===== config.mk =====
export PLATFORM = ihp-sg13g2
export DESIGN_NAME = uart_rx
export DESIGN_NICKNAME = d
export VERILOG_FILES = /design/src/rtl/uart_rx_pkg.sv /design/src/rtl/uart_rx_sampler.sv /design/src/rtl/uart_rx.sv
export SDC_FILE = /design/constraint.sdc
export NUM_CORES = 1
export LEC_CHECK = 0
export ABC_AREA = 0
export BUFFER_PORTS_ARGS = -buffer_cell sg13g2_buf_4
export CAP_MARGIN = 15
export CORE_MARGIN = 22
export CORE_UTILIZATION = 28
export CTS_CLUSTER_SIZE = 8
export DETAILED_ROUTE_END_ITERATION = 10
export GPL_TIMING_DRIVEN = 0
export SLEW_MARGIN = 40
export SYNTH_ARGS = -nofsm -noshare
export SYNTH_HDL_FRONTEND = slang
export SYNTH_SLANG_ARGS = --single-unit

===== constraint.sdc =====
create_clock -name CLK -period 2.1 [get_ports CLK]
set_clock_uncertainty 0.15 [all_clocks]
set_input_delay 0.21 -clock CLK [delete_from_list [all_inputs] [get_ports CLK]]
set_output_delay 0.21 -clock CLK [all_outputs]
set_load 0.005 [all_outputs]

===== src/rtl/uart_rx_pkg.sv =====
// -----------------------------------------------------------------------------
// uart_rx_pkg
// Shared definitions for the UART receiver:
//   - rx_state_e : receiver FSM state encoding (IDLE..STOP)
//   - PRESCALE_* : supported oversampling ratios
//   - PAR_EVEN / PAR_ODD : parity type selector values
//   - LINE_IDLE  : idle level of the serial line
// -----------------------------------------------------------------------------
package uart_rx_pkg;

  typedef enum logic [2:0] {
    ST_IDLE,
    ST_START,
    ST_DATA,
    ST_PARITY,
    ST_STOP
  } rx_state_e;

  localparam int unsigned PRESCALE_8  = 8;
  localparam int unsigned PRESCALE_16 = 16;
  localparam int unsigned PRESCALE_32 = 32;

  localparam logic PAR_EVEN = 1'b0;
  localparam logic PAR_ODD  = 1'b1;

  localparam logic LINE_IDLE = 1'b1;

endpackage : uart_rx_pkg


===== src/rtl/uart_rx_sampler.sv =====
// -----------------------------------------------------------------------------
// uart_rx_sampler
// Front end of the UART receiver: brings the asynchronous serial line into the
// clock domain and produces a 3-sample majority vote around the bit centre.
//
// Ports:
//   clk       in   oversampling clock
//   rst_n     in   asynchronous active-low reset
//   rx_in     in   raw serial line (asynchronous)
//   edge_cnt  in   position inside the current bit (0..P-1)
//   prescale  in   latched, legalised oversampling ratio P
//   rx_s      out  synchronized serial line
//   bit_maj   out  majority of the samples taken at P/2-1, P/2, P/2+1;
//                  meaningful from edge_cnt = P/2+2 onwards
// -----------------------------------------------------------------------------
module uart_rx_sampler
  import uart_rx_pkg::*;
#(
  parameter int CNT_W = 6
) (
  input  logic             clk,
  input  logic             rst_n,
  input  logic             rx_in,
  input  logic [CNT_W-1:0] edge_cnt,
  input  logic [CNT_W-1:0] prescale,
  output logic             rx_s,
  output logic             bit_maj
);

  logic [1:0]       sync_q, sync_d;
  logic [2:0]       samp_q, samp_d;
  logic [CNT_W-1:0] half;

  assign half = prescale >> 1;
  assign rx_s = sync_q[1];

  always_comb begin
    // NOTE: every always_comb output gets a default before any condition;
    // a path that leaves a variable unassigned would infer a latch.
    sync_d = {sync_q[0], rx_in};
    samp_d = samp_q;
    if (edge_cnt == half - CNT_W'(1)) samp_d[0] = rx_s;
    if (edge_cnt == half)             samp_d[1] = rx_s;
    if (edge_cnt == half + CNT_W'(1)) samp_d[2] = rx_s;
  end

  // Synchronizer resets to the idle level so leaving reset never looks like a
  // start bit.
  always_ff @(posedge clk or negedge rst_n) begin
    // NOTE: sequential state uses non-blocking assignments only, so every flop
    // samples the pre-edge values regardless of statement order.
    if (!rst_n) begin
      sync_q <= {2{LINE_IDLE}};
      samp_q <= {3{LINE_IDLE}};
    end else begin
      sync_q <= sync_d;
      samp_q <= samp_d;
    end
  end

  assign bit_maj = (samp_q[0] & samp_q[1]) |
                   (samp_q[0] & samp_q[2]) |
                   (samp_q[1] & samp_q[2]);

endmodule : uart_rx_sampler


===== src/rtl/uart_rx.sv =====
// -----------------------------------------------------------------------------
// uart_rx
// UART receiver: start bit, DATA_WIDTH data bits LSB first, optional parity,
// one stop bit, oversampled PRESCALE times per bit.
//
// Ports:
//   CLK         in   oversampling clock (PRESCALE x baud)
//   RST         in   asynchronous active-low reset
//   RX_IN       in   serial line, idle high, asynchronous to CLK
//   PRESCALE    in   oversampling ratio (8/16/32; anything else acts as 8)
//   PAR_EN      in   1 = frame carries a parity bit
//   PAR_TYP     in   0 = even parity, 1 = odd parity
//   P_DATA      out  last good received byte
//   DATA_VALID  out  1-cycle strobe, P_DATA updated with a good frame
//   PAR_ERR     out  1-cycle strobe, parity mismatch in the frame just ended
//   STP_ERR     out  1-cycle strobe, stop bit sampled as 0
//
// PRESCALE/PAR_EN/PAR_TYP are captured on the start-detect cycle and held for
// the whole frame.
// -----------------------------------------------------------------------------
module uart_rx
  import uart_rx_pkg::*;
#(
  parameter int DATA_WIDTH     = 8,
  parameter int PRESCALE_WIDTH = 6
) (
  input  logic                      CLK,
  input  logic                      RST,
  input  logic                      RX_IN,
  input  logic [PRESCALE_WIDTH-1:0] PRESCALE,
  input  logic                      PAR_EN,
  input  logic                      PAR_TYP,
  output logic [DATA_WIDTH-1:0]     P_DATA,
  output logic                      DATA_VALID,
  output logic                      PAR_ERR,
  output logic                      STP_ERR
);

  localparam int CNT_W  = PRESCALE_WIDTH;
  localparam int BCNT_W = (DATA_WIDTH > 1) ? $clog2(DATA_WIDTH) : 1;

  rx_state_e         state_q, state_d;
  logic [CNT_W-1:0]  edge_cnt_q, edge_cnt_d;
  logic [BCNT_W-1:0] bit_cnt_q, bit_cnt_d;
  logic [DATA_WIDTH-1:0] shift_q, shift_d;
  logic [CNT_W-1:0]  prescale_q, prescale_d;
  logic              par_en_q, par_en_d;
  logic              par_typ_q, par_typ_d;
  logic              par_mis_q, par_mis_d;
  logic [1:0]        settle_q, settle_d;
  logic              armed_q, armed_d;
  logic [DATA_WIDTH-1:0] p_data_q, p_data_d;
  logic              data_valid_q, data_valid_d;
  logic              par_err_q, par_err_d;
  logic              stp_err_q, stp_err_d;

  logic              rx_s;
  logic              bit_maj;
  logic [CNT_W-1:0]  prescale_legal;
  logic [CNT_W-1:0]  half;
  logic              samp_valid;
  logic              bit_end;
  logic              par_expected;
  logic              stop_ok;
  logic              par_ok;

  uart_rx_sampler #(
    .CNT_W (CNT_W)
  ) u_sampler (
    .clk      (CLK),
    .rst_n    (RST),
    .rx_in    (RX_IN),
    .edge_cnt (edge_cnt_q),
    .prescale (prescale_q),
    .rx_s     (rx_s),
    .bit_maj  (bit_maj)
  );

  // Unsupported ratios fall back to 8.
  always_comb begin
    prescale_legal = CNT_W'(PRESCALE_8);
    if (PRESCALE == CNT_W'(PRESCALE_16)) prescale_legal = CNT_W'(PRESCALE_16);
    if (PRESCALE == CNT_W'(PRESCALE_32)) prescale_legal = CNT_W'(PRESCALE_32);
  end

  assign half       = prescale_q >> 1;
  assign samp_valid = (edge_cnt_q == half + CNT_W'(2));
  assign bit_end    = (edge_cnt_q == prescale_q - CNT_W'(1));

  assign par_expected = (par_typ_q == PAR_ODD) ? ~(^shift_q) : (^shift_q);
  assign stop_ok      = bit_maj;
  assign par_ok       = ~(par_en_q & par_mis_q);

  // After reset the synchronizer needs two cycles to show the real line; a
  // start is only accepted once the line has then been seen idle, so a frame
  // already in flight when reset releases is skipped.
  always_comb begin
    settle_d = (settle_q == 2'd2) ? settle_q : settle_q + 2'd1;
    armed_d  = armed_q | ((settle_q == 2'd2) & rx_s);
  end

  always_comb begin
    state_d      = state_q;
    edge_cnt_d   = edge_cnt_q;
    bit_cnt_d    = bit_cnt_q;
    shift_d      = shift_q;
    prescale_d   = prescale_q;
    par_en_d     = par_en_q;
    par_typ_d    = par_typ_q;
    par_mis_d    = par_mis_q;
    p_data_d     = p_data_q;
    data_valid_d = 1'b0;
    par_err_d    = 1'b0;
    stp_err_d    = 1'b0;

    if (state_q != ST_IDLE) begin
      edge_cnt_d = bit_end ? '0 : edge_cnt_q + CNT_W'(1);
    end

    unique case (state_q)
      ST_IDLE: begin
        edge_cnt_d = '0;
        if (armed_q && !rx_s) begin
          // This cycle is edge 0 of the start bit.
          state_d    = ST_START;
          edge_cnt_d = CNT_W'(1);
          bit_cnt_d  = '0;
          par_mis_d  = 1'b0;
          prescale_d = prescale_legal;
          par_en_d   = PAR_EN;
          par_typ_d  = PAR_TYP;
        end
      end

      ST_START: begin
        if (samp_valid && bit_maj) begin
          // Line recovered before mid-bit: treat as a glitch.
          state_d    = ST_IDLE;
          edge_cnt_d = '0;
        end else if (bit_end) begin
          state_d = ST_DATA;
        end
      end

      ST_DATA: begin
        if (samp_valid) shift_d = {bit_maj, shift_q[DATA_WIDTH-1:1]};
        if (bit_end) begin
          if (bit_cnt_q == BCNT_W'(DATA_WIDTH - 1)) begin
            state_d = par_en_q ? ST_PARITY : ST_STOP;
          end else begin
            bit_cnt_d = bit_cnt_q + BCNT_W'(1);
          end
        end
      end

      ST_PARITY: begin
        if (samp_valid) par_mis_d = (bit_maj != par_expected);
        if (bit_end)    state_d   = ST_STOP;
      end

      ST_STOP: begin
        // Leave at mid-stop-bit so a following start edge is never missed.
        if (samp_valid) begin
          state_d    = ST_IDLE;
          edge_cnt_d = '0;
          stp_err_d  = ~stop_ok;
          par_err_d  = ~par_ok;
          if (stop_ok && par_ok) begin
            p_data_d     = shift_q;
            data_valid_d = 1'b1;
          end
        end
      end

      default: begin
        state_d    = ST_IDLE;
        edge_cnt_d = '0;
      end
    endcase
  end

  always_ff @(posedge CLK or negedge RST) begin
    if (!RST) begin
      state_q      <= ST_IDLE;
      edge_cnt_q   <= '0;
      bit_cnt_q    <= '0;
      shift_q      <= '0;
      prescale_q   <= CNT_W'(PRESCALE_8);
      par_en_q     <= 1'b0;
      par_typ_q    <= PAR_EVEN;
      par_mis_q    <= 1'b0;
      settle_q     <= 2'd0;
      armed_q      <= 1'b0;
      p_data_q     <= '0;
      data_valid_q <= 1'b0;
      par_err_q    <= 1'b0;
      stp_err_q    <= 1'b0;
    end else begin
      state_q      <= state_d;
      edge_cnt_q   <= edge_cnt_d;
      bit_cnt_q    <= bit_cnt_d;
      shift_q      <= shift_d;
      prescale_q   <= prescale_d;
      par_en_q     <= par_en_d;
      par_typ_q    <= par_typ_d;
      par_mis_q    <= par_mis_d;
      settle_q     <= settle_d;
      armed_q      <= armed_d;
      p_data_q     <= p_data_d;
      data_valid_q <= data_valid_d;
      par_err_q    <= par_err_d;
      stp_err_q    <= stp_err_d;
    end
  end

  assign P_DATA     = p_data_q;
  assign DATA_VALID = data_valid_q;
  assign PAR_ERR    = par_err_q;
  assign STP_ERR    = stp_err_q;

endmodule : uart_rx


===== ihp-sg13g2_excerpts/config.mk =====
# From ihp-sg13g2/config.mk (excerpt)
# A value set with ?= is a default, which the design's own settings replace.
export DONT_USE_CELLS += \
sg13g2_lgcp_1 \
sg13g2_sighold \
sg13g2_slgcp_1 \
sg13g2_dfrbp_2
export CORE_MARGIN ?= 17.5
export PLACE_DENSITY ?= 0.65
export MIN_ROUTING_LAYER    ?= Metal2
export MAX_ROUTING_LAYER    ?= Metal5

===== ihp-sg13g2_excerpts/tech.lef =====
# From ihp-sg13g2/lef/sg13g2_tech.lef (excerpt)
LAYER Metal2
  TYPE ROUTING ;
  DIRECTION VERTICAL ;
  PITCH 0.48 ;
  WIDTH 0.20 ;
END Metal2
LAYER Metal3
  TYPE ROUTING ;
  DIRECTION HORIZONTAL ;
  PITCH 0.42 ;
  WIDTH 0.20 ;
END Metal3
LAYER Metal4
  TYPE ROUTING ;
  DIRECTION VERTICAL ;
  PITCH 0.48 ;
  WIDTH 0.20 ;
END Metal4
LAYER Metal5
  TYPE ROUTING ;
  DIRECTION HORIZONTAL ;
  PITCH 0.42 ;
  WIDTH 0.20 ;
END Metal5
# From ihp-sg13g2/lef/sg13g2_stdcell.lef (excerpt)
SITE CoreSite
  CLASS CORE ;
  SIZE 0.48 BY 3.78 ;
END CoreSite

===== ihp-sg13g2_excerpts/setRC.tcl =====
# From ihp-sg13g2/setRC.tcl (excerpt)
# Resistance in kohm and capacitance in pF, per um of wire. Final timing uses extracted values instead.
set_layer_rc -layer Metal2 -resistance 2.53519E-03 -capacitance 1.69121E-04
set_layer_rc -layer Metal3 -resistance 1.54329E-03 -capacitance 1.82832E-04
set_layer_rc -layer Metal4 -resistance 6.31424E-04 -capacitance 1.66454E-04
set_layer_rc -layer Metal5 -resistance 6.84051E-04 -capacitance 8.57431E-05
set_wire_rc -signal -resistance 2.07259E-03 -capacitance 1.73072E-04
set_wire_rc -clock -resistance 2.48603E-03 -capacitance 1.44812E-04

===== ihp-sg13g2_excerpts/cells.lib =====
/* Excerpt of the cell library that the flow read, with its values unchanged. Cells: for some kinds
   of gate, the type with the most total area after synthesis (run 1). Some cells of the worst setup
   path after synthesis (run 1) are included. Delay tables are given for some arcs of that path, cut
   to the rows and columns near its slews and loads. Everything else is left out. */
/* ihp-sg13g2/lib/sg13g2_stdcell_typ_1p20V_25C.lib */
library (sg13g2_stdcell_typ_1p20V_25C) {
  delay_model : table_lookup;
  capacitive_load_unit (1,pf);
  leakage_power_unit : "1pW";
  time_unit : "1ns";
  voltage_unit : "1V";
  nom_temperature : 25;
  nom_voltage : 1.2;
  operating_conditions (sg13g2_stdcell_typ_1p20V_25C) {
    process : 1;
    temperature : 25;
    voltage : 1.2;
  }
  lu_table_template (TIMING_DELAY_7x7ds1) {
    variable_1 : input_net_transition;
    variable_2 : total_output_net_capacitance;
  }
  cell (sg13g2_and4_1) {
    area : 14.5152;
    pin (X) {
      direction : "output";
      function : "(A*B*C*D)";
      timing () {
        related_pin : "B";
        timing_sense : positive_unate;
        timing_type : combinational;
        cell_rise (TIMING_DELAY_7x7ds1) {
          index_1 ("0.0186, 0.0966");
          index_2 ("0.001, 0.0234, 0.039");
          values ( \
            "0.127583, 0.210797, 0.255763", \
            "0.157046, 0.240545, 0.285983" \
          );
        }
      }
    }
    pin (A) {
      direction : "input";
      capacitance : 0.00236977;
    }
    pin (B) {
      direction : "input";
      capacitance : 0.00249579;
    }
    pin (C) {
      direction : "input";
      capacitance : 0.00249119;
    }
    pin (D) {
      direction : "input";
      capacitance : 0.00249915;
    }
  }
  cell (sg13g2_dfrbpq_1) {
    area : 48.9888;
    cell_leakage_power : 510.516;
    pin (Q) {
      direction : "output";
      function : "IQ";
      timing () {
        related_pin : "CLK";
        timing_sense : non_unate;
        timing_type : rising_edge;
        cell_rise (TIMING_DELAY_7x7ds1) {
          index_1 ("0.0186, 0.0966");
          index_2 ("0.001, 0.0234, 0.039");
          values ( \
            "0.156312, 0.221556, 0.264872", \
            "0.193883, 0.259702, 0.303134" \
          );
        }
      }
    }
    pin (CLK) {
      direction : "input";
      capacitance : 0.00276968;
    }
    pin (D) {
      direction : "input";
      capacitance : 0.00141962;
    }
    pin (RESET_B) {
      direction : "input";
      capacitance : 0.00508666;
    }
    ff (IQ,IQN) {
      clear : "RESET_B'";
      clocked_on : "CLK";
      next_state : "D";
    }
  }
  cell (sg13g2_mux2_1) {
    area : 18.144;
    cell_leakage_power : 246.339;
    pin (X) {
      direction : "output";
      function : "(!S*A0)+(S*A1)";
    }
    pin (A0) {
      direction : "input";
      capacitance : 0.00278055;
    }
    pin (A1) {
      direction : "input";
      capacitance : 0.00288461;
    }
    pin (S) {
      direction : "input";
      capacitance : 0.00505031;
    }
  }
  cell (sg13g2_nor4_2) {
    area : 21.7728;
    pin (Y) {
      direction : "output";
      function : "!(A+B+C+D)";
      timing () {
        related_pin : "B";
        timing_sense : negative_unate;
        timing_type : combinational;
        cell_rise (TIMING_DELAY_7x7ds1) {
          index_1 ("0.0186, 0.0966, 0.174");
          index_2 ("0.001, 0.0468, 0.078");
          values ( \
            "0.106402, 0.381209, 0.565723", \
            "0.131772, 0.407908, 0.592791", \
            "0.148284, 0.429142, 0.614416" \
          );
        }
      }
    }
    pin (A) {
      direction : "input";
      capacitance : 0.00575888;
    }
    pin (B) {
      direction : "input";
      capacitance : 0.00571716;
    }
    pin (C) {
      direction : "input";
      capacitance : 0.00567206;
    }
    pin (D) {
      direction : "input";
      capacitance : 0.00553397;
    }
  }
  cell (sg13g2_xnor2_1) {
    area : 14.5152;
    cell_leakage_power : 194.767;
    pin (Y) {
      direction : "output";
      function : "!(A^B)";
    }
    pin (A) {
      direction : "input";
      capacitance : 0.00562179;
    }
    pin (B) {
      direction : "input";
      capacitance : 0.00508831;
    }
  }
  cell (sg13g2_xor2_1) {
    area : 14.5152;
    pin (X) {
      direction : "output";
      function : "(A^B)";
      timing () {
        related_pin : "A";
        timing_sense : non_unate;
        timing_type : combinational;
        cell_fall (TIMING_DELAY_7x7ds1) {
          index_1 ("0.0966, 0.174, 0.3294");
          index_2 ("0.001, 0.0234");
          values ( \
            "0.0733045, 0.176361", \
            "0.0923282, 0.208669", \
            "0.118799, 0.262004" \
          );
        }
      }
    }
    pin (A) {
      direction : "input";
      capacitance : 0.00574527;
    }
    pin (B) {
      direction : "input";
      capacitance : 0.00513561;
    }
  }
}

# Word level (Yosys, flattened, before mapping)
# Index checks and enable logic that the tools add are counted.
[classes] n_addsub=7 multipliers=0 div_mod_pow=0 n_lt_le_gt_ge=0 n_eq_ne=22 shift=0 n_mux=32 bitwise=11 reduce_logical=16
[ops] op="$mux W3" count=11
[ops] op="$mux W6" count=5
[ops] op="$eq A6 B6 Y1" count=4
[ops] op="$pmux W6 S4" count=1
[ops] op="$pmux W3 S5" count=1
[ops] op="$ne A2 B2 Y1 const B" count=7
[ops] op="$mux W1" count=11
[ops] op="$reduce_xor A8 Y1" count=1
[ops] op="$add A5 B1 Y6 const B" count=1
[ops] op="$add A5 B2 Y6 const B" count=1
[ops] op="$add A6 B1 Y6 const B" count=1
[ops] op="$eq A3 B2 Y1 const B" count=2
[ops] op="$eq A3 B3 Y1 const B" count=2
[ops] op="$eq A6 B5 Y1" count=1
[ops] op="$eq A6 B5 Y1 const B" count=1
[ops] op="$eq A6 B6 Y1 const B" count=1
[ops] op="$pmux W3 S2" count=1
[ops] op="$reduce_and A3 Y1" count=2
[ops] op="$reduce_and A6 Y1" count=1
[ops] op="$sub A5 B1 Y6 const B" count=1
[ops] op="$sub A6 B1 Y6 const B" count=1
[ops] op="$and A1 B1 Y1" count=5
[ops] op="$mux W5" count=1
[ops] op="$reduce_and A2 Y1" count=2
[ops] op="other kinds (16)" count=23
[word_totals] ff_bits=48 latch_bits=0 mem_bits_rw=0 romBits=0 inputBits=11 output_inout_bits=11 wordCells=106 mem_count=0

# Logic depth before layout (Yosys ltp)
# Gate-level depths: netlist (run 1).
[logic_depth] depth_word=7 ltp_mapped=7 ltp_nobuf=5

# Hierarchy
# From an unflattened synthesis (run 1), not the netlist that was laid out.
[hier_totals] cells_unflattened=244 area_unflattened_um2=4410.7
[by_module_without_submodules] module="uart_rx" instances=1 cells_each=183 area_per_inst_um2=3568.9 seq_area_each_um2=1959.6
[by_module_without_submodules] module="uart_rx_sampler" instances=1 cells_each=61 area_per_inst_um2=841.8 seq_area_each_um2=244.9

# Worst setup path after synthesis (run 1)
# Ideal clock, no wire load.
[synth_timing] path_type="flip-flop to flip-flop" from="reg edge_cnt_q[3]" to="reg p_data_q[1], in the netlist P_DATA[1]" setup_ns=0.122 arrival_ns=1.220 required_ns=1.828 path_slack_ns=0.608 path_stages_with_launch=7 n_path_buf=1 synth_period_minus_slack_ns=1.492 cell_sequence="dfrbpq_1 > xor2_1 > nor4_2 > and3_1 > and4_1 > buf_8 > mux2_1"
[synth_via] elab_chain_cells=2
[synth_rtl] element="start: declaration" line="uart_rx.sv:43" text="logic [CNT_W-1:0] edge_cnt_q, edge_cnt_d;"
[synth_rtl] element="start signal: assignment" line="uart_rx.sv:200" text="edge_cnt_q <= edge_cnt_d;"
[synth_rtl] element="$eq A6 B6 Y1" line="uart_rx.sv:87" text="assign samp_valid = (edge_cnt_q == half + CNT_W'(2));"
[synth_rtl] element="$reduce_and A3 Y1 (no line)"
[synth_rtl] element="end signal: assignment" line="uart_rx.sv:209" text="p_data_q <= p_data_d;"
[synth_rtl] element="end: declaration" line="uart_rx.sv:52" text="logic [DATA_WIDTH-1:0] p_data_q, p_data_d;"
# No other way between the ends.
# A chain may end at the register's enable or synchronous reset.

# Worst setup path in the final report (run 1)
[layout_timing] from="reg edge_cnt_q[4]" to="reg p_data_q[2], in the netlist P_DATA[2]"
# Same word-level chain as after synthesis.

# Cells and area after synthesis (run 1), for the excerpt's cell types
[synth_cells_by_type] cell="dfrbpq_1" count=45 total_area_um2=2204.5
[synth_cells_by_type] cell="mux2_1" count=24 total_area_um2=435.5
[synth_cells_by_type] cell="xnor2_1" count=9 total_area_um2=130.6
[synth_cells_by_type] cell="xor2_1" count=9 total_area_um2=130.6
[synth_cells_by_type] cell="nor4_2" count=1 total_area_um2=21.8
[synth_cells_by_type] cell="and4_1" count=1 total_area_um2=14.5
[synth_cells_by_type] cell="types not in the excerpt (23)" count=116 total_area_um2=1097.7
[synth_cells_by_type] cell="all cells" count=205 total_area_um2=4035.2

# Slew, load and delay along the worst setup path after synthesis (run 1)
# Ideal clock, no wire load.
[synth_launch] path_type="flip-flop to flip-flop" launch_clk_at_ns=0.0000
[synth_path_arcs] cell="dfrbpq_1" arc="CLK to Q" edge_in_out="rise to rise" input_transition_ns=0.0000 fanout=7 output_load_pF=0.0227 arc_delay_ns=0.2104
[synth_path_arcs] cell="xor2_1" arc="A to X" edge_in_out="rise to fall" input_transition_ns=0.1004 fanout=3 output_load_pF=0.0119 arc_delay_ns=0.1246
[synth_path_arcs] cell="nor4_2" arc="B to Y" edge_in_out="fall to rise" input_transition_ns=0.0946 fanout=8 output_load_pF=0.0244 arc_delay_ns=0.2720
[synth_path_arcs] cell="and3_1" arc="B to X" edge_in_out="rise to rise" input_transition_ns=0.2640 fanout=3 output_load_pF=0.0090 arc_delay_ns=0.2008
[synth_path_arcs] cell="and4_1" arc="B to X" edge_in_out="rise to rise" input_transition_ns=0.0598 fanout=1 output_load_pF=0.0087 arc_delay_ns=0.1718
[synth_path_arcs] cell="buf_8" arc="A to X" edge_in_out="rise to rise" input_transition_ns=0.0612 fanout=9 output_load_pF=0.0422 arc_delay_ns=0.0928
[synth_path_arcs] cell="mux2_1" arc="S to X" edge_in_out="rise to fall" input_transition_ns=0.0360 fanout=1 output_load_pF=0.0014 arc_delay_ns=0.1473
[synth_capture] arrival_ns=1.2197 required_ns=1.8281 path_slack_ns=0.6084

==> results.txt, run 1 <==
- For the pin with the worst max-slew slack, the measured transition is 0.280 ns.
- Cells after Synth: 205
- The number of global-route vias before repair came to 1,721.
- Final core utilization: 33.3%
- Sequential area share after synthesis: 54.6%
- The number of gates resized after CTS was 0.
- Layout overhead on the synthesized area: 15.5%
- The clock reaches the later pin of the worst-skew pair after 0.23 ns.
- Number of buffer cells added on primary ports: 21
- In this run the vertical extent of the chip is 164 um.
- Most frequent standard cell in the layout excluding fill and tap cells: dfrbpq_1
- Initial Utilization: 28.8%
- The min-delay analysis places its worst path in the category register to register.
* Final sum of negative setup slack: 0 ns
* Total Routing Usage GR: 3.61%
- The clock drives 45 sinks.
- In this run, the number of DRC markers left after iteration 0 of detailed routing was 67.
* Reported max-cap violation count: 0
- The final hold violation count is 0.
- Detailed routing inserted a total of 1,589 vias.
- Run status: finished, final reports clean
- Walking the worst path, the cells encountered are buf_8 > buf_1 > xor2_1 > nor4_2 > and3_1 > and4_1 > buf_8 > buf_1 > mux2_1.
- The initialized floorplan defines 31 standard-cell rows.
- Grt total ovfl: 0
* Fill cell instance count of the final layout: 903
- TritonCTS built the clock tree.
* First-pass iteration count of the detailed router: 4
* Maximum clock frequency: 0.518 GHz
- In this run the clock root is driven by a buf_4.
* Final period demand of the worst path: 1.93 ns
* Number of storage elements in the synthesis netlist: 45
* I/O pin count: 22
- Pin count of the biggest net entering global routing: 9
- Distinct cell type count of the synthesized netlist: 29
- For this run, the number of Yosys warnings is 1.
* Areal power density over the cells: 479 nW/um^2
- Average cell area after synthesis: 19.7 um^2
* Slowest cell on the critical path: nor4_2
- CP startpoint kind: register
- Number of antenna-violating nets in the routed design: 0
- DRT Wirelength: 6620 um
- The worst pin sits at a relative slew slack of 88.8%.
- Post-synth top area cell: dfrbpq_1
- Summing all multi-input logic gate instances after layout gives 1700 um^2.
- Largest stage delay on the critical path: 0.24 ns
* Largest buffer count on any clock path: 2
- First-pass GRT wire length: 10,700 um
- ANT cells: 0
- Setup repair after global routing missed its margin: false
- Area of the mapped netlist: 4040 um^2
* Synthesized net count: 216
* Setup Viol. Count Final: 0
- Required time of the critical path: 2.07 ns
- STA puts the critical path data arrival time at 1.89 ns.
- Tapcell count: 0
- Detailed placement finished with a half-perimeter wire length of 4970 um.
- Gpl congestion: 0.472
* Seq. cell area: 2200 um^2
* Fin crit share: 91.8%
- Proportion of layout cells with a drive suffix above 1: 13.2%
- Measured along the x axis, the die boundary spans 164 um.
- Crit end category: register
- Post-route DRC violation count: 0
* CP max FO: 8
- Number of nets in the finished design: 267
- Highest ir drop seen on vdd: 3930 uV
- H-tree depth: 3
- The core region is 14,000 um^2.
- The die covers 26,900 um^2.
* Commonest non-fill, non-tap cells in the layout: dfrbpq_1, buf_4, mux2_1, buf_1, nand2_1
* Clk slew on worst S/H paths: 0.05 ns
- Antenna violations before repair: 0
* Buf+Inv Stages, Crit Path: 4
* Static Leakage: 0.609 uW
* Number of max-fanout violations in the final report: 0
* Number of buffers created by CTS: 9
* Area fraction of the dominant cell type after synthesis: 54.6%
- Using the TritonRoute via totals, the vias-per-cell ratio works out to 6.18.
- The final max-slew violation count is 0.
* Crit Path Category: register to register
* Cell type group with the largest total delay on the critical path: simple AND/OR/NAND/NOR gates
- Final hold slack: 0.0465 ns
- After detailed routing, the average wire length per cell comes to 25.7 um.
* Largest cells by area after synthesis: dfrbpq_1, mux2_1, xnor2_1, xor2_1, nand3_1
[state kept, by name, indices dropped and copies added, names as in the netlist]
register	count
DATA_VALID	1
STP_ERR	1
shift_q	8
par_typ_q	1
state_q	3
par_mis_q	1
P_DATA	8
settle_q	2
par_en_q	1
edge_cnt_q	6
armed_q	1
PAR_ERR	1
u_sampler.sync_q	2
prescale_q	3
u_sampler.samp_q	3
bit_cnt_q	3
[report_power, final]
part / total (uW) / switching (uW) / internal, uW
registers: 1410 / 79.4 / 1330
logic: 472 / 244 / 228
clock network: 352 / 190 / 162
[final timing paths]
kind,start,depth (start not counted),to,slack [ns]
worst max-delay path,edge_cnt_q[4],9,P_DATA[2],0.17
worst min-delay path,u_sampler.sync_q[0],0,u_sampler.sync_q[1],0.05
worst max register to register,edge_cnt_q[4],9,P_DATA[2],0.17
worst min register to register,u_sampler.sync_q[0],0,u_sampler.sync_q[1],0.05
max in group asynchronous,RST,4,PAR_ERR,0.83
min in group asynchronous,RST,2,state_q[2],0.39
[layout make-up]
type | instances | area share [%]
Sequential cell | 45 | 47.3
Multi-Input combinational cell | 145 | 36.5
Timing Repair Buffer | 40 | 10.3
Clock buffer | 9 | 2.80
Buffer | 8 | 1.95
Inverter | 7 | 0.817
Clock inverter | 3 | 0.350
[cells in the mapped netlist]
cell type and number:
dfrbpq_1 45, mux2_1 24, nand2_1 12, nand3_1 10, o21ai_1 10, xnor2_1 9, xor2_1 9, nor2_1 8
nor3_1 8, a21o_1 7, a21oi_1 7, inv_1 7, nor2b_1 7, buf_1 6, nand2b_1 6, nand4_1 6
nor4_1 4, and2_1 3, and3_1 3, a221oi_1 2, buf_8 2, nand3b_1 2, or3_1 2, a22oi_1 1
and4_1 1, nor4_2 1, or2_1 1, or2_2 1, or4_1 1
[cells by family after synthesis]
kind of cell | after synthesis | share of synthesized area [%]
AOI/OAI and AO/OA | 27 | 7.01
xor gates and xnor gates | 18 | 6.47
buffers and inverters | 15 | 3.19
DFF | 45 | 54.6
muxes | 24 | 10.8
and+or+nand+nor | 76 | 17.9
[per-layer routing]
| layer | vias to the layer above | wire length (um) | track usage [%] |
|---|---|---|---|
| Metal1 | 863 | - | - |
| Metal2 | 716 | 3620 | 9.05 |
| Metal3 | 10 | 2950 | 5.78 |
| Metal4 | 0 | 50 | 0 |
| Metal5 | - | 0 | 0 |
[per-stage QoR]
step / cells / worst slack, ns / instance area (um^2) / power, uW
2_1_floorplan: 205 / 0.608 / 4040 / 1750
3_3_place_gp: 226 / 0.446 / 4340 / 1860
4_1_cts: 250 / 0.0638 / 4580 / 2240
6_report: 257 / 0.171 / 4660 / 2230
3_5_place_dp: 237 / 0.0804 / 4420 / 1880
5_1_grt: 257 / 0.0496 / 4660 / 2350
[worst register-to-register path: cells and delay by family (launching register included)]
family / cells / stage delay (ns)
XOR/XNOR: 1 / 0.13
AND/OR/NAND/NOR: 3 / 0.63
multiplexers: 1 / 0.21
buffers and inverters: 4 / 0.50
flip-flops: 1 / 0.20
[timing repair]
action / 4_1_cts / 5_1_grt
setup endpoints to repair: 0 / 7
hold buffers: 1 / 3
endpoints found under the hold margin: 1 / 3
setup buffers: 0 / 4
(Power assumes the default switching activity.)
==> run 2: changes to the inputs <==
- GPL_TIMING_DRIVEN: 0 -> 1
==> run 2 against run 1 <==
Clock-buffer cell count unchanged. Sequential share of layout area is 1.5 points higher. Cell count fell by 4.7%. Routed wire length decreased by 6.2%. Cell area is 3.2% lower. Critical path depth is 3 lower. Power decreased by 1.1%. Via count shrank 1.6%. Fmax is 19% higher. Register-to-register slack improved by 0.30 ns. Critical path type unchanged. Largest cell class unchanged. Largest power group unchanged.
==> results.txt, run 2 (same netlist as run 1, synthesis figures left out) <==
* Final sum of negative setup slack: 0 ns (unchanged)
* Number of antenna-violating nets in the routed design: 0 (unchanged)
- The placement-stage cell area is 4350 um^2 (-1.6%).
- The path class of the tightest hold or removal check is input port to asynchronous set/reset pin.
- Largest stage delay on the critical path: 0.25 ns (about the same)
- Initial Utilization: 28.8% (unchanged)
- The first-pass iteration count of the detailed router is 4 (unchanged).
* Static Leakage: 0.616 uW (+1.2%)
- Setup Viol. Count Final: 0 (unchanged)
- Areal power density over the cells: 489 nW/um^2 (+2.2%)
- Setup repair after global routing missed its margin: false
* Worst path cell trace: xor2_1 > nor4_2 > and3_1 > and4_1 > buf_1 > mux2_1
- Endpoint arrival time on the critical path: 1.59 ns (-0.30 ns)
- The row count came to 31 (unchanged).
- The vertical die dimension is 164 um (unchanged).
- Vias in the first global route: 1,687 (-2.0%)
- CTS-repair resized insts: 0 (unchanged)
- DRT Wirelength: 6200 um (-6.2%)
* Slowest cell on the critical path: dfrbpq_1
- The fraction of final layout cells sized beyond drive strength 1 was 13.1% (-0.17 points).
* Pin count of the biggest net entering global routing: 9 (unchanged)
- HPWL after detailed placement: 4770 um (-4.0%)
- Commonest non-fill, non-tap cells in the layout: dfrbpq_1, buf_4, mux2_1, buf_1, nand2_1
- Buf+Inv Stages, Crit Path: 1 (-3)
- The DRC violation total after the first TritonRoute iteration came to 69 (+3.0%).
- I/O pin count: 22 (unchanged)
- The post-cts hold buffer count is 1 (unchanged).
* Most frequent standard cell in the layout excluding fill and tap cells: dfrbpq_1
* Reported max-cap violation count: 0 (unchanged)
- The part of the cycle the worst path needs is 77.3% (-14 points).
- CP startpoint kind: register
- Core area: 14,000 um^2 (unchanged)
- The die area came to 26,900 um^2 (unchanged).
* Final period demand of the worst path: 1.62 ns (-0.304 ns)
* Measured slew at the worst slew-check pin: 0.249 ns (-0.0313 ns)
- The highest fanout seen on the critical path is 8 (unchanged).
- The clock latency on the worst-skew pair came to 0.23 ns (about the same).
- Final number of hold-violating endpoints: 0 (unchanged)
- The global-route usage over all layers was 3.32% (-0.29 points).
* Number of buffers created by CTS: 9 (unchanged)
* ANT cells: 0 (unchanged)
- Fill cell instance count of the final layout: 905 (+0.22%)
- The count of input and output buffers was 21 (unchanged).
- The data required time of the worst path came to 2.06 ns (about the same).
* Tightest slew margin relative to the limit: 90.1% (+1.2 points)
* Logic depth of the worst path, buffers included: 6 (-3)
- Broken down by cell family, the worst path's largest delay share belongs to simple AND/OR/NAND/NOR gates.
* Depth of the worst register-to-register path: 6 (-3)
* Number of slew-limit violations in the final report: 0 (unchanged)
* Clk slew on worst S/H paths: 0.05 ns (about the same)
* H-tree depth: 3 (unchanged)
* First-pass GRT wire length: 10,100 um (-5.8%)
- Clock tree root driver cell: buf_4
- CTS tree: done
- Number of nets in the finished design: 255 (-4.5%)
* Routed vias/inst: 6.38 (+3.2%)
* Maximum clock frequency: 0.616 GHz (+19%)
- Sum of Metal4 wire segment lengths after detailed routing: 140 um (+180%)
- Setup bufs post-CTS: 0 (unchanged)
- The die span in x came to 164 um (unchanged).
- Metal3 wire length: 2710 um (-8.1%)
- Crit end category: register
- The final weighted congestion of routability-driven global placement is 0.477 (+0.93%).
- Metal2 Wirelength: 3350 um (-7.2%)
- The number of antenna violations at the first check in global routing is 0 (unchanged).
* Area of all placed cells without fillers: 4510 um^2 (-3.2%)
- The clock sink total was 45 (unchanged).
- Via count: 1,563 (-1.6%)
* Number of max-fanout violations in the final report: 0 (unchanged)
- The number of tap cells added at floorplan was 0 (unchanged).
* Highest ir drop seen on vdd: 4450 uV (+13%)
- Post-DR wirelength/cell: 25.3 um (-1.6%)
* Grt total ovfl: 0 (unchanged)
* Run status: finished, final reports clean
- Largest buffer count on any clock path: 2 (unchanged)
- Post-route DRC violation count: 0 (unchanged)
* Crit Path Category: register to register
* Layout overhead on the synthesized area: 11.9%
- Final hold slack: 0.0265 ns (-0.0200 ns)
run 2: cell count changes in the layout (fill, tap and decap cells not counted):
cell,change
buf_1,-7
buf_8,-2
dlygate4sd3_1,-3
run 2: area by class of cell:
type	count	area (um^2)	share of cell area, %
multi-input combinational	145	1700	37.7
timing repair buffer	36	423	9.36
sequential	45	2200	48.8
clock inverter	3	16.3	0.362
clock buffer	9	131	2.89
inverter	7	38.1	0.844
run 2: metrics by stage:
| step | setup slack (ns) | instances | util [%] | total power, uW |
|---|---|---|---|---|
| 2_1_floorplan | 0.608 | 205 | - | 1750 |
| 3_3_place_gp | 0.547 | 232 | 31.1 | 1860 |
| 3_5_place_dp | 0.489 | 232 | 31.1 | 1870 |
| 4_1_cts | 0.470 | 245 | 32.2 | 2220 |
| 5_1_grt | 0.371 | 245 | 32.2 | 2300 |
| 6_report | 0.476 | 245 | 32.2 | 2210 |
run 2: routing by layer:
layer	up-vias	GRT usage [%]	part of all wire, %
Metal5	-	0	0
Metal4	0	0	2.3
Metal3	18	5.18	44
Metal2	708	8.50	54
Metal1	837	-	-
run 2: worst reg2reg max path: stages (launching register included):
cell	delay, ns
dfrbpq_1	0.25
xor2_1	0.15
nor4_2	0.18
and3_1	0.18
and4_1	0.17
buf_1	0.21
mux2_1	0.21
run 2: path summary, 6_finish.rpt:
path	from	end	slack [ns]
max	edge_cnt_q[3]	P_DATA[6]	0.48
min	RST	u_sampler.samp_q[2]	0.03
max reg2reg	edge_cnt_q[3]	P_DATA[6]	0.48
min reg2reg	u_sampler.sync_q[0]	u_sampler.sync_q[1]	0.05
max in group asynchronous	RST	shift_q[5]	1.26
min in group CLK	PAR_EN	par_en_q	0.03
run 2: power by group:
part	internal, uW	switching, uW	total, uW
logic	215	241	456
registers	1330	80.6	1410
clock network	162	181	343
total	1700	502	2210
==> run 3: changes to the inputs <==
- clock period: 2.1 -> 1.5 ns (I/O delays scaled with it)
==> run 3 against run 2 <==
First-iteration DRC count is 17% higher. Clock-buffer cell count did not move. Sequential share of layout area decreased by 1.6 points. Register-to-register slack worse by 0.39 ns.
==> results.txt, run 3 (same netlist as run 1, synthesis figures left out) <==
* Post-DR wirelength/cell: 24.2 um (-4.6%)
- Walking the worst path, the cells encountered are xor2_1 > nor4_2 > and3_1 > and4_1 > buf_4 > mux2_1.
* Combinational cell fraction of total power: 21.5% (+0.8 points)
- Clock network latency to the later pin of the worst-skew pair: 0.23 ns (about the same)
* Maximum clock frequency: 0.706 GHz (+15%)
- Switching Share: 22.9% (+0.15 points)
- Proportion of layout cells with a drive suffix above 1: 14.7% (+1.7 points)
* Setup repair after global routing missed its margin: false
* First-pass GRT wire length: 10,000 um (-0.64%)
- Worst reg2reg setup slack: 0.08 ns (-0.39 ns)
- The worst hold path begins at PRESCALE[5].
- Number of antenna-violating nets in the routed design: 0 (unchanged)
- The global-route usage over all layers was 3.33% (+0.011 points).
- CP startpoint kind: register
- Std-Cell Rows: 31 (unchanged)
- The worst hold path belongs to the class input port to register.
- Fin crit share: 94.5% (+17 points)
- The startpoint identified for the worst register-to-register timing path is edge_cnt_q[3].
- The total of endpoints with negative setup slack in the final report was 0 (unchanged).
- Largest stage delay on the critical path: 0.19 ns (-0.06 ns)
* Number of slew-limit violations in the final report: 0 (unchanged)
- The total wire length after detailed routing was 6230 um (+0.45%).
- Pre-CTS setup slack: 0.0410 ns (-0.448 ns)
* Die W: 164 um (unchanged)
* H-tree depth: 3 (unchanged)
* Final number of hold-violating endpoints: 0 (unchanged)
- The smallest hold slack is 0.0114 ns (-0.0151 ns).
* Number of nets in the finished design: 268 (+5.1%)
- Metal2 Wirelength: 3370 um (+0.57%)
- STA classifies the critical path endpoint as a register.
- The final sum of negative setup slack came to 0 ns (unchanged).
- The peak supply drop came to 4240 uV (-4.5%).
- Power dissipated by switching net loads: 717 uW (+43%)
- Overall die area: 26,900 um^2 (unchanged)
- The number of global-route vias before repair is 1,646 (-2.4%).
* Post-Layout Cell Count: 258 (+5.3%)
* Beginning of the critical path: edge_cnt_q[3]
- Share of power burned in the clock network: 15.7% (+0.2 points)
* Tightest slew margin relative to the limit: 90.2% (+0.17 points)
- On the critical path, the stage with the largest delay is an instance of nor4_2.
* Tapcell count: 0 (unchanged)
* Vert. Die Dim: 164 um (unchanged)
* Post-route worst setup slack: 0.0832 ns (-0.392 ns)
- The proportion of power drawn by flip-flops and latches is 62.8% (-1.0 points).
* CP max FO: 8 (unchanged)
- The root buffer cell chosen for the clock tree is buf_4.
- The path length in cells of the critical path came to 6 (unchanged).
- Metal3 wire length: 2780 um (+2.5%)
- Grt total ovfl: 0 (unchanged)
- The critical path is of the register to register type.
* Most frequent standard cell in the layout excluding fill and tap cells: dfrbpq_1
- Depth of the worst register-to-register path: 6 (unchanged)
* Cell type group with the largest total delay on the critical path: simple AND/OR/NAND/NOR gates
- The flow ran to the end, and the final reports show no timing, DRC or antenna violations.
- Number of DRC markers after the initial detailed-route iteration: 81 (+17%)
- Reported max-cap violation count: 0 (unchanged)
* Cell count after placement: 242 (+4.3%)
- I/O pin count: 22 (unchanged)
* Measured slew at the worst slew-check pin: 0.245 ns (-0.00419 ns)
* Number of max-fanout violations in the final report: 0 (unchanged)
- The remaining routing DRC violations came to 0 (unchanged).
* Commonest non-fill, non-tap cells in the layout: dfrbpq_1, buf_4, mux2_1, buf_1, nand2_1
- The via count of the routed design is 1,569 (+0.38%).
- The CTS clock-pin slew for the worst setup and hold paths was 0.04 ns (about the same).
- The total buffers and inverters traversed by the critical path is 1 (unchanged).
* Number of buffers created by CTS: 9 (unchanged)
- The total power after layout is 3130 uW (+42%).
* HPWL after detailed placement: 4800 um (+0.59%)
- ANT cells: 0 (unchanged)
- Antenna violations before repair: 0 (unchanged)
- Gpl congestion: 0.474 (-0.61%)
- The cell leakage power came to 0.605 uW (-1.8%).
* Endpoint arrival time on the critical path: 1.38 ns (-0.21 ns)
- The count of input and output buffers is 21 (unchanged).
* CTS tree: done
- Areal power density over the cells: 671 nW/um^2 (+37%)
- The post-CTS repair timing setup buffer count was 0 (unchanged).
* Power Internal: 2410 uW (+41%)
* Final period demand of the worst path: 1.42 ns (-0.208 ns)
* Largest buffer count on any clock path: 2 (unchanged)
- Routed vias/inst: 6.08 (-4.7%)
- First-pass iteration count of the detailed router: 4 (unchanged)
* Required time of the critical path: 1.47 ns (-0.59 ns)
- Number of cells on the worst hold path: 4
- The clock sink total came to 45 (unchanged).
- Initial Utilization: 28.8% (unchanged)
- The wire length on Metal4 was 79 um (-44%).
- The largest net degree at the start of global routing was 9 (unchanged).
* Layout overhead on the synthesized area: 15.6%
* Core area: 14,000 um^2 (unchanged)
run 3: cell count changes in the layout (fill, tap and decap cells not counted):
cell           delta
buf_2             +3
nor4_1            -1
a21oi_2           +1
a21oi_1           -1
dlygate4sd3_1     +3
buf_1             +6
nor4_2            +1
buf_4             +1
run 3: path summary, 6_finish.rpt:
path	end
worst max-delay path	P_DATA[5]
min in group asynchronous	u_sampler.sync_q[0]
max in group asynchronous	par_en_q
worst min-delay path	prescale_q[5]
worst min register to register	u_sampler.sync_q[1]
worst max register to register	P_DATA[5]
run 3: routing by layer:
metal   share of wire [%]  GRT usage, %
Metal2                 54          8.53
Metal3                 45          5.19
Metal4                1.3             0
Metal5                  0             0
run 3: power by group through the flow:
| stage | Clock, uW | Combinational, uW | Sequential [uW] |
|---|---|---|---|
| 6_report | 491 | 671 | 1970 |
| 5_1_grt | 547 | 750 | 1980 |
| 4_1_cts | 507 | 669 | 1970 |
| 3_5_place_dp | 0 | 657 | 1990 |
| 3_3_place_gp | 0 | 649 | 1990 |
| 2_1_floorplan | 0 | 495 | 1960 |
run 3: layout make-up:
| class | instances | area, um^2 |
|---|---|---|
| Timing Repair Buffer | 49 | 557 |
| Clock buffer | 9 | 131 |
| Multi-Input combinational cell | 145 | 1720 |
| Sequential cell | 45 | 2200 |
| Clock inverter | 3 | 16.3 |
| Inverter | 7 | 38.1 |
| Fill cell | 919 | 9340 |
run 3: timing repair:
action | in CTS | in global routing
setup endpoints to repair | 0 | 4
endpoints found under the hold margin | 7 | 0
hold buffers | 4 | 0
resized for setup | 0 | 3
run 3: per-stage QoR:
step	util, %	area [um^2]
5_1_grt	33.3	4660
4_1_cts	33.2	4650
3_3_place_gp	31.7	4430
2_1_floorplan	-	4040
3_5_place_dp	31.7	4430
6_report	33.3	4660
run 3: worst min-delay path: stages:
cell,delay [ns]
buf_4,0.06
nand2b_1,0.04
nor3_1,0.04
a21o_1,0.07
